### src/rtl/icache_direct_if.sv
`default_nettype none
// ============================================================================
// Module      : icache_direct_if
// Description : Fetch port A and line-fill memory bundle for icache_direct.
// Revision    : 1.0 - initial release
// ============================================================================
interface icache_direct_if;
    logic         read_a;
    logic [15:0]  address_a;
    logic         resp_a;
    logic [15:0]  rdata_a;
    logic         pmem_read;
    logic [15:0]  pmem_address;
    logic         pmem_resp;
    logic [127:0] pmem_rdata;

    // Environment side: fetch requester plus physical memory responder
    modport master (
        output read_a, address_a, pmem_resp, pmem_rdata,
        input  resp_a, rdata_a, pmem_read, pmem_address
    );

    modport slave (
        input  read_a, address_a, pmem_resp, pmem_rdata,
        output resp_a, rdata_a, pmem_read, pmem_address
    );
endinterface
`default_nettype wire

### src/rtl/icache_direct.sv
`default_nettype none
// ============================================================================
// Module      : icache_direct
// Description : Read-only direct-mapped instruction cache, zero-cycle hit,
//               single-line fill on miss, saturating hit/miss counters.
// Revision    : 1.0 - initial release
// ============================================================================
module icache_direct #(
    parameter int NUM_SETS   = 8,
    parameter int LINE_WORDS = 8,
    parameter int CNT_WIDTH  = 16
) (
    input  wire logic                 clk,
    input  wire logic                 reset,
    icache_direct_if.slave            bus,
    output logic [CNT_WIDTH-1:0]      hit_count,
    output logic [CNT_WIDTH-1:0]      miss_count
);

    localparam int c_idx_w  = $clog2(NUM_SETS);
    localparam int c_tag_w  = 12 - c_idx_w;
    localparam int c_line_w = LINE_WORDS * 16;

    localparam logic [1:0] c_st_idle    = 2'd0;
    localparam logic [1:0] c_st_fill    = 2'd1;
    localparam logic [1:0] c_st_respond = 2'd2;

    localparam logic [CNT_WIDTH-1:0] c_cnt_max = '1;

    logic [1:0]            r_state;
    logic [1:0]            w_state_next;

    logic [NUM_SETS-1:0]   r_valid;
    logic [c_tag_w-1:0]    r_tag  [NUM_SETS];
    logic [c_line_w-1:0]   r_data [NUM_SETS];

    logic [11:0]           r_miss_line;
    logic [CNT_WIDTH-1:0]  r_hit_count;
    logic [CNT_WIDTH-1:0]  r_miss_count;

    logic [2:0]            w_offset;
    logic [c_idx_w-1:0]    w_index;
    logic [c_tag_w-1:0]    w_tag;
    logic [c_idx_w-1:0]    w_miss_index;
    logic [c_tag_w-1:0]    w_miss_tag;
    logic                  w_hit;
    logic                  w_resp;
    logic                  w_miss_start;
    logic                  w_install;
    logic                  w_pmem_read;
    logic                  w_unused;

    assign w_offset     = bus.address_a[3:1];
    assign w_index      = bus.address_a[3+c_idx_w:4];
    assign w_tag        = bus.address_a[15:4+c_idx_w];
    assign w_miss_index = r_miss_line[c_idx_w-1:0];
    assign w_miss_tag   = r_miss_line[11:c_idx_w];
    assign w_unused     = bus.address_a[0];

    assign w_hit = r_valid[w_index] && (r_tag[w_index] == w_tag);

    // Next-state and handshake outputs
    always_comb begin
        w_state_next = r_state;
        w_resp       = 1'b0;
        w_miss_start = 1'b0;
        w_install    = 1'b0;
        w_pmem_read  = 1'b0;
        case (r_state)
            c_st_idle: begin
                if (bus.read_a) begin
                    if (w_hit) begin
                        w_resp = 1'b1;
                    end else begin
                        w_miss_start = 1'b1;
                        w_state_next = c_st_fill;
                    end
                end
            end
            c_st_fill: begin
                w_pmem_read = 1'b1;
                if (bus.pmem_resp) begin
                    w_install    = 1'b1;
                    w_state_next = c_st_respond;
                end
            end
            c_st_respond: begin
                w_state_next = c_st_idle;
            end
            default: begin
                w_state_next = c_st_idle;
            end
        endcase
    end

    always_ff @(posedge clk) begin
        if (reset) begin
            r_state <= c_st_idle;
        end else begin
            r_state <= w_state_next;
        end
    end

    always_ff @(posedge clk) begin
        if (reset) begin
            r_valid <= '0;
        end else if (w_install) begin
            r_valid[w_miss_index] <= 1'b1;
        end
    end

    // Tag and data arrays carry no reset; valid bits alone gate their use
    always_ff @(posedge clk) begin
        if (w_install) begin
            r_tag[w_miss_index]  <= w_miss_tag;
            r_data[w_miss_index] <= bus.pmem_rdata;
        end
    end

    always_ff @(posedge clk) begin
        if (w_miss_start) begin
            r_miss_line <= bus.address_a[15:4];
        end
    end

    always_ff @(posedge clk) begin
        if (reset) begin
            r_hit_count  <= '0;
            r_miss_count <= '0;
        end else begin
            if (w_resp && (r_hit_count != c_cnt_max)) begin
                r_hit_count <= r_hit_count + 1'b1;
            end
            if (w_miss_start && (r_miss_count != c_cnt_max)) begin
                r_miss_count <= r_miss_count + 1'b1;
            end
        end
    end

    assign bus.resp_a       = w_resp;
    assign bus.rdata_a      = r_data[w_index][{w_offset, 4'b0000} +: 16];
    assign bus.pmem_read    = w_pmem_read;
    assign bus.pmem_address = {r_miss_line, 4'b0000};
    assign hit_count        = r_hit_count;
    assign miss_count       = r_miss_count;

endmodule
`default_nettype wire

### src/flat_wrapper.sv
// flat-port wrapper written by rule: the top's interface ports become plain ports
module icache_direct_flat 
#(
    parameter int NUM_SETS   = 8,
    parameter int LINE_WORDS = 8,
    parameter int CNT_WIDTH  = 16
)
  (clk, reset, hit_count, miss_count, bus_read_a, bus_address_a, bus_pmem_resp, bus_pmem_rdata, bus_resp_a, bus_rdata_a, bus_pmem_read, bus_pmem_address);
  icache_direct_if bus_i ();
  input  wire logic clk;
  input  wire logic reset;
  output logic [CNT_WIDTH-1:0] hit_count;
  output logic [CNT_WIDTH-1:0] miss_count;
  input wire logic [$bits(bus_i.read_a)-1:0] bus_read_a;
  input wire logic [$bits(bus_i.address_a)-1:0] bus_address_a;
  input wire logic [$bits(bus_i.pmem_resp)-1:0] bus_pmem_resp;
  input wire logic [$bits(bus_i.pmem_rdata)-1:0] bus_pmem_rdata;
  output wire logic [$bits(bus_i.resp_a)-1:0] bus_resp_a;
  output wire logic [$bits(bus_i.rdata_a)-1:0] bus_rdata_a;
  output wire logic [$bits(bus_i.pmem_read)-1:0] bus_pmem_read;
  output wire logic [$bits(bus_i.pmem_address)-1:0] bus_pmem_address;
  assign bus_i.read_a = bus_read_a;
  assign bus_i.address_a = bus_address_a;
  assign bus_i.pmem_resp = bus_pmem_resp;
  assign bus_i.pmem_rdata = bus_pmem_rdata;
  assign bus_resp_a = bus_i.resp_a;
  assign bus_rdata_a = bus_i.rdata_a;
  assign bus_pmem_read = bus_i.pmem_read;
  assign bus_pmem_address = bus_i.pmem_address;
  icache_direct #(.NUM_SETS(NUM_SETS), .LINE_WORDS(LINE_WORDS), .CNT_WIDTH(CNT_WIDTH)) u_core (.clk(clk), .reset(reset), .bus(bus_i), .hit_count(hit_count), .miss_count(miss_count));
endmodule
### config.mk
export PLATFORM = ihp-sg13g2
export DESIGN_NAME = icache_direct_flat
export DESIGN_NICKNAME = d
export VERILOG_FILES = /design/src/rtl/icache_direct_if.sv /design/src/rtl/icache_direct.sv /design/src/flat_wrapper.sv
export SDC_FILE = /design/constraint.sdc
export NUM_CORES = 1
export LEC_CHECK = 0
export BUFFER_PORTS_ARGS = -buffer_cell sg13g2_buf_4
export CAP_MARGIN = 20
export CORE_MARGIN = 24
export CORE_UTILIZATION = 39
export DETAILED_ROUTE_END_ITERATION = 6
export GPL_TIMING_DRIVEN = 0
export SLEW_MARGIN = 40
export SYNTH_ARGS = -nofsm -noshare
export SYNTH_HDL_FRONTEND = slang
export SYNTH_SLANG_ARGS = --single-unit
export TNS_END_PERCENT = 30
### constraint.sdc
create_clock -name clk -period 3.76 [get_ports clk]
set_clock_uncertainty 0.1 [all_clocks]
set_input_delay 0 -clock clk [delete_from_list [all_inputs] [get_ports clk]]
set_output_delay 0 -clock clk [all_outputs]
set_load 0.02 [all_outputs]
==> results of run 1 <==
[cells in the mapped netlist]
| master | instances | share of area (%) |
|---|---|---|
| buf_8 | 10 | 0.25 |
| and4_1 | 5 | 0.075 |
| mux2_2 | 1 | 0.021 |
| a221oi_1 | 2 | 0.030 |
| buf_4 | 10 | 0.15 |
| tielo | 1 | 0.0075 |
| or4_1 | 5 | 0.075 |
| xor2_1 | 1 | 0.015 |
| o21ai_1 | 15 | 0.14 |
| buf_2 | 134 | 1.3 |
| nor3_1 | 7 | 0.066 |
| nor4_2 | 4 | 0.091 |
| xnor2_1 | 8 | 0.12 |
| dfrbpq_1 | 1150 | 59 |
| mux2_1 | 1152 | 22 |
| nand2b_1 | 5 | 0.047 |
| nand3_1 | 11 | 0.10 |
| and2_1 | 4 | 0.038 |
| nor2_2 | 5 | 0.057 |
| buf_16 | 4 | 0.19 |
| a21oi_1 | 18 | 0.17 |
| nand2_1 | 21 | 0.16 |
| inv_1 | 11 | 0.062 |
| buf_1 | 239 | 1.8 |
| nand4_1 | 13 | 0.15 |
| nor3_2 | 9 | 0.15 |
| nor2b_1 | 25 | 0.24 |
| nor2_1 | 49 | 0.37 |
| tiehi | 1 | 0.0075 |
| mux4_1 | 346 | 14 |
| or3_1 | 6 | 0.079 |
| nor4_1 | 5 | 0.057 |
[power by group through the flow]
stage          Clock [W]  Combinational (W)  Sequential (W)
5_1_grt           0.0125            0.00595          0.0240
2_1_floorplan          0            0.00407          0.0233
6_report          0.0120            0.00555          0.0237
4_1_cts           0.0121            0.00556          0.0237
3_3_place_gp           0            0.00522          0.0237
3_5_place_dp           0            0.00536          0.0238
[cell type report]
cell class	instances	share of cell area, %
tie	1154	7.01
clock buffer	209	7.93
buffer	397	2.94
sequential	1150	47.1
timing repair buffer	463	4.62
multi-input combinational	1717	30.3
inverter	11	0.0501
clock inverter	1	0.00607
[placed cells by master, fill, tap and decap left out, drive strengths merged]
cell	count
nor2	54
o21ai	15
nor3	16
nor2b	25
mux2	1153
or4	5
nand2b	5
tiehi	1150
and4	5
buf	891
inv	12
mux4	346
nor4	9
xor2	1
nand3	11
nand4	13
dlygate4sd3	178
a21oi	18
dfrbpq	1150
and2	4
nand2	21
or3	6
xnor2	8
a221oi	2
tielo	4
[worst max-delay path, cell delays in order]
cell and delay (ns):
buf_8 0.06, buf_16 0.07, buf_1 0.28, buf_8 0.17, buf_1 0.27, buf_4 0.23, buf_4 0.12, buf_1 0.40
buf_2 0.32, buf_2 0.37, mux4_1 0.33, mux4_1 0.34, mux4_1 0.34, buf_4 0.13
[through the flow]
| step | hold WS [ns] | TNS, ns | total power, W |
|---|---|---|---|
| final | 0.136 | 0 | 0.0413 |
| after global routing | 0.00856 | 0 | 0.0424 |
| after CTS | 0.00520 | 0 | 0.0413 |
| after detailed placement | 0.106 | -0.874 | 0.0292 |
| after global placement | 0.104 | 0 | 0.0289 |
| after floorplan | 0.0292 | 0 | 0.0274 |
[repair_timing]
item                                    in CTS  in global routing
pin swaps                                    0                  0
hold endpoints to repair                  1067                  5
hold buffers                               177                  1
endpoints found under the setup margin       9                  9
gates resized for setup                      2                  6
[registers in the layout, indices dropped and copies added (netlist names)]
name,count
u_core.hit_count,16
u_core.r_valid,8
u_core.miss_count,16
u_core.r_miss_line,12
u_core.r_data,1024
u_core.r_tag,72
u_core.r_state,2
[routing by layer]
| layer | part of all wire (%) | wire [um] | vias up | track usage, % |
|---|---|---|---|---|
| Metal5 | 0.074 | 163 | - | 0.0125 |
| Metal4 | 1.6 | 3610 | 12 | 0.144 |
| Metal3 | 49 | 107000 | 392 | 16.8 |
| Metal2 | 49 | 108000 | 14800 | 20.9 |
| Metal1 | - | - | 15900 | - |
[cell families after synthesis]
group | Yosys count | synth area share, %
multiplexers | 1499 | 35.5
XOR/XNOR | 9 | 0.136
AND/OR/NAND/NOR | 174 | 1.75
AO/OA/AOI/OAI | 35 | 0.341
other | 2 | 0.0151
buffers and inverters | 408 | 3.71
flip-flops | 1150 | 58.6
[worst paths after layout]
path	from	to	slack (ns)
min reg2reg	u_core.r_valid[7]$_SDFFE_PP0P_	u_core.r_valid[7]$_SDFFE_PP0P_	0.20
max	bus_address_a[6]	bus_rdata_a[11]	0.20
min	bus_pmem_rdata[43]	u_core.r_data[7][43]$_DFFE_PP_	0.14
max reg2reg	u_core.r_state[0]$_SDFFE_PP0P_	u_core.r_data[3][117]$_DFFE_PP_	1.29
==> results.yml, run 1 <==
status:
  status: "finished with violations"
  violations: "fanout limit"
grt:
  grt_max_degree: 17
  antenna_found_initial: 5
  grt_pass1_vias: 33900
  grt_usage_pct: 9.38
  grt_pass1_wl_um: 305000
  gr-total-overflow: 0
sta:
  relSlewSlack_pct: 71.3
  fmax_ghz: 0.281
  drv_fanout: 1
  finalSetupViolCount: 0
  hold_viol_final: 0
  min_period_ns: 3.56
  finalWorstSetupSlack_ns: 0.197
  slew_viol_final: 0
  tightestPinTransition_ns: 0.720
  min_period_over_period_pct: 94.8
  rsz0062_at_grt: "no"
setup_path:
  setup.worst_path.start_class: "input pin"
  crit_arrival_ns: 3.46
  setup.worst_path.end_class: "primary output"
  path_max_fanout: 8
  cp.required_ns: 3.66
  r2r_cells: 11
  crit_type: "input pin to primary output"
die:
  die_y_um: 545
  die_area_sq_um: 297000
  rows: 130
  core_sq_um: 244000
  ios: 214
  fp.dieW_um: 545
  start_util_pct: 39.4
  taps: 0
placement:
  hpwl_um: 169000
  gp_congestion: 0.502
  placed_cell_area_sq_um: 107000
  numPortBuffers: 73
  placed_cells: 4714
  post-place-ws_ns: -0.164
detailed_routing:
  post_drt_via_cell_ratio: 6.11
  ant_nets: 0
  drt_iter0_drc: 1607
  drtPass1Iterations: 5
  routed_wl_um: 219000
  vias: 31200
  routedWlPerCell_um: 43.0
  drc: 0
cts:
  clock-root-buffer: "buf_16"
  numCtsBuffers: 193
  clock_sinks: 1150
  ctsLongestPathBuffers: 4
  clk_pin_slew_ns: 0.02
  insertion_delay_ns: 0.43
  cts_setup_buffers: 0
  cts_tree: "built"
  h-tree-depth: 5
pwr:
  p_leak_nw: 8700
  ir_drop_mv: 8.03
  power.density_nw_per_um2: 345
  p_seq_share_pct: 57.4
  power.switching_w: 0.00737
  p_int_w: 0.0339
  swShare_pct: 17.9
  pwr-share-clk_pct: 29.1
  power_frac_comb_pct: 13.4
worst_hold_path:
  holdPathStages: 3
  hold_class: "input pin to flop"
final_layout:
  finish.utilization_pct: 49.0
  finalNonFillerCells: 5102
  drive_above_1_share_pct: 9.17
  fillers: 12800
  final-seq-area_sq_um: 56300
  design_area_sq_um: 120000
  final_nets: 5235
  syn2layout_area_growth_pct: 24.3
  diodes: 0
  multiInputGateArea_sq_um: 36200
logic_synthesis:
  synth_seq_cells: 1150
  avgSynthCellArea_sq_um: 29.3
  ys_warn_count: 1
  ys_types: 32
  synthCells: 3277
  yosysSeqAreaShare_pct: 58.6
  syn_area_sq_um: 96200
flow_run:
  max-cap-violations: 0
Note: power is estimated with default switching activity, not from simulation.
==> run 2, diff against run 1 <==
Settings changed: CORE_UTILIZATION 39 to 55, PLACE_DENSITY set to 0.75, SETUP_SLACK_MARGIN set to 0.4.
==> run 2 against run 1 <==
The run still ends with fanout limit unresolved. Via count rose by 0.35%. Sequential share of layout area rose by 0.15 points. Register-to-register slack improved by 0.10 ns. Sequential power barely moved. Total power fell by 0.14%. Setup slack improved by 0.33 ns. Global-route usage rose by 3.0 points. First-iteration DRC count rose by 3.2%. Flip-flop and latch count did not move. Critical path depth fell by 1. Largest power group unchanged.
==> results.yml, run 2 (synthesis results as in run 1) <==
status:
  status: "finished with violations"
  violations: "fanout limit"
die:
  taps: 0
  core_sq_um: 172000
  fp.dieW_um: 466
  ios: 214
  rows: 109
  start_util_pct: 55.8
  die_area_sq_um: 217000
  die_y_um: 466
detailed_routing:
  wl_metal3_um: 99700
  vias: 31300
  routedWlPerCell_um: 41.6
  drc: 0
  post_drt_via_cell_ratio: 6.16
  drtPass1Iterations: 5
  routed_wl_um: 211000
  drt_iter0_drc: 1658
  dr_wl_metal4_um: 4960
  ant_nets: 0
  metal2Wirelength_um: 106000
setup_path:
  crit_arrival_ns: 3.13
  cp.required_ns: 3.66
  path_common_cell: "buf_1"
  path_max_fanout: 8
  cp_cell_sequence: "buf_16 > buf_4 > buf_1 > buf_4 > buf_1 > buf_2 > buf_2 > buf_1 > buf_1 > mux4_1 > mux4_1 > mux4_1 > buf_4"
  cp_num_buf_inv: 10
  crit_type: "input pin to primary output"
  critPathSlowestCell: "buf_1"
  setup.worst_path.end_class: "primary output"
  setup.worst_path.start_class: "input pin"
  critPathMaxStageDelay_ns: 0.38
  critical-path-top-delay-family: "buffers and inverters"
final_layout:
  top_regs: "u_core.r_data: 1024 flops, u_core.r_tag: 72 flops"
  final-seq-area_sq_um: 56300
  finish.utilization_pct: 69.2
  multiInputGateArea_sq_um: 36200
  regMostFlops: "u_core.r_data"
  fillers: 6823
  final_cell_mix: "mux2_1, dfrbpq_1, tiehi, buf_1, mux4_1"
  largest_reg_flops: 1024
  drive_above_1_share_pct: 9.61
  diodes: 0
  syn2layout_area_growth_pct: 23.9
  design_area_sq_um: 119000
  final_common_cell: "mux2_1"
  final_nets: 5209
grt:
  grt_pass1_vias: 33500
  grt_max_degree: 17
  antenna_found_initial: 1
  gr-total-overflow: 0
  grt_pass1_wl_um: 296000
  grt_usage_pct: 12.3
placement:
  gp_congestion: 0.492
  post-place-ws_ns: -0.117
  hpwl_um: 162000
  numPortBuffers: 73
  placed_cell_area_sq_um: 107000
sta:
  finalWorstSetupSlack_ns: 0.527
  slew_viol_final: 0
  fmax_ghz: 0.309
  finalSetupViolCount: 0
  hold_viol_final: 0
  tightestPinTransition_ns: 0.600
  relSlewSlack_pct: 76.1
  setup_tns_ns: 0
  rsz0062_at_grt: "yes"
  min_period_ns: 3.23
  drv_fanout: 1
  timing.hold.ws_ns: 0.147
  min_period_over_period_pct: 86.0
cts:
  numCtsBuffers: 193
  clock_sinks: 1150
  clk_pin_slew_ns: 0.02
  h-tree-depth: 5
  cts_tree: "built"
  clock-root-buffer: "buf_16"
  insertion_delay_ns: 0.42
  ctsLongestPathBuffers: 4
worst_hold_path:
  hold_class: "input pin to flop"
pwr:
  power_frac_comb_pct: 13.4
  p_int_w: 0.0339
  p_seq_share_pct: 57.6
  swShare_pct: 17.8
  power.density_nw_per_um2: 346
  pwr-share-clk_pct: 29.0
  p_leak_nw: 4320
  power.switching_w: 0.00734
  ir_drop_mv: 6.26
flow_run:
  max-cap-violations: 0
## run 2: repair_timing
item / CTS / global route
endpoints found under the hold margin: 1050 / 0
setup buffers: 0 / 0
hold buffers: 152 / 0
endpoints found under the setup margin: 14 / 13
gates resized for setup: 18 / 11
## run 2: per-layer routing
metal   part of all wire [%]  GRT usage (%)
Metal2                    50           28.4
Metal3                    47           21.2
Metal4                   2.3          0.256
Metal5                  0.28          0.118
## run 2: worst min-delay path, delay by kind of cell
kind	cells	cell delay, ns
buf+inv	2	0.48
simple gates	2	0.14
## run 2: worst paths after layout
path | slack, ns | startpoint | endpoint | cells past startpoint
max reg2reg | 1.39 | u_core.r_state[0]$_SDFFE_PP0P_ | u_core.r_data[0][104]$_DFFE_PP_ | 10
max | 0.53 | bus_address_a[4] | bus_rdata_a[6] | 13
min | 0.15 | bus_pmem_resp | u_core.r_state[1]$_SDFFE_PP0P_ | 4
min reg2reg | 0.20 | u_core.r_valid[2]$_SDFFE_PP0P_ | u_core.r_valid[2]$_SDFFE_PP0P_ | 2
## run 2: layout make-up
class	count	area share (%)
clock inverter	1	0.00609
inverter	11	0.0502
sequential	1150	47.3
multi-input combinational	1717	30.4
tie	1154	7.03
clock buffer	209	7.96
timing repair buffer	437	4.31
buffer	397	2.95
## run 2: power by group through the flow
stage / registers [W] / clock network [W] / logic [W]
2_1_floorplan: 0.0233 / 0 / 0.00407
4_1_cts: 0.0237 / 0.0120 / 0.00548
3_5_place_dp: 0.0238 / 0 / 0.00529
5_1_grt: 0.0240 / 0.0124 / 0.00587
6_report: 0.0238 / 0.0120 / 0.00551
3_3_place_gp: 0.0237 / 0 / 0.00512
## run 2: per-stage QoR
| stage | cells | power (W) |
|---|---|---|
| 6_report | 5076 | 0.0412 |
| 5_1_grt | 5076 | 0.0423 |
| 4_1_cts | 5076 | 0.0412 |
| 3_5_place_dp | 4714 | 0.0291 |
| 3_3_place_gp | 4502 | 0.0288 |
| 2_1_floorplan | 4429 | 0.0274 |
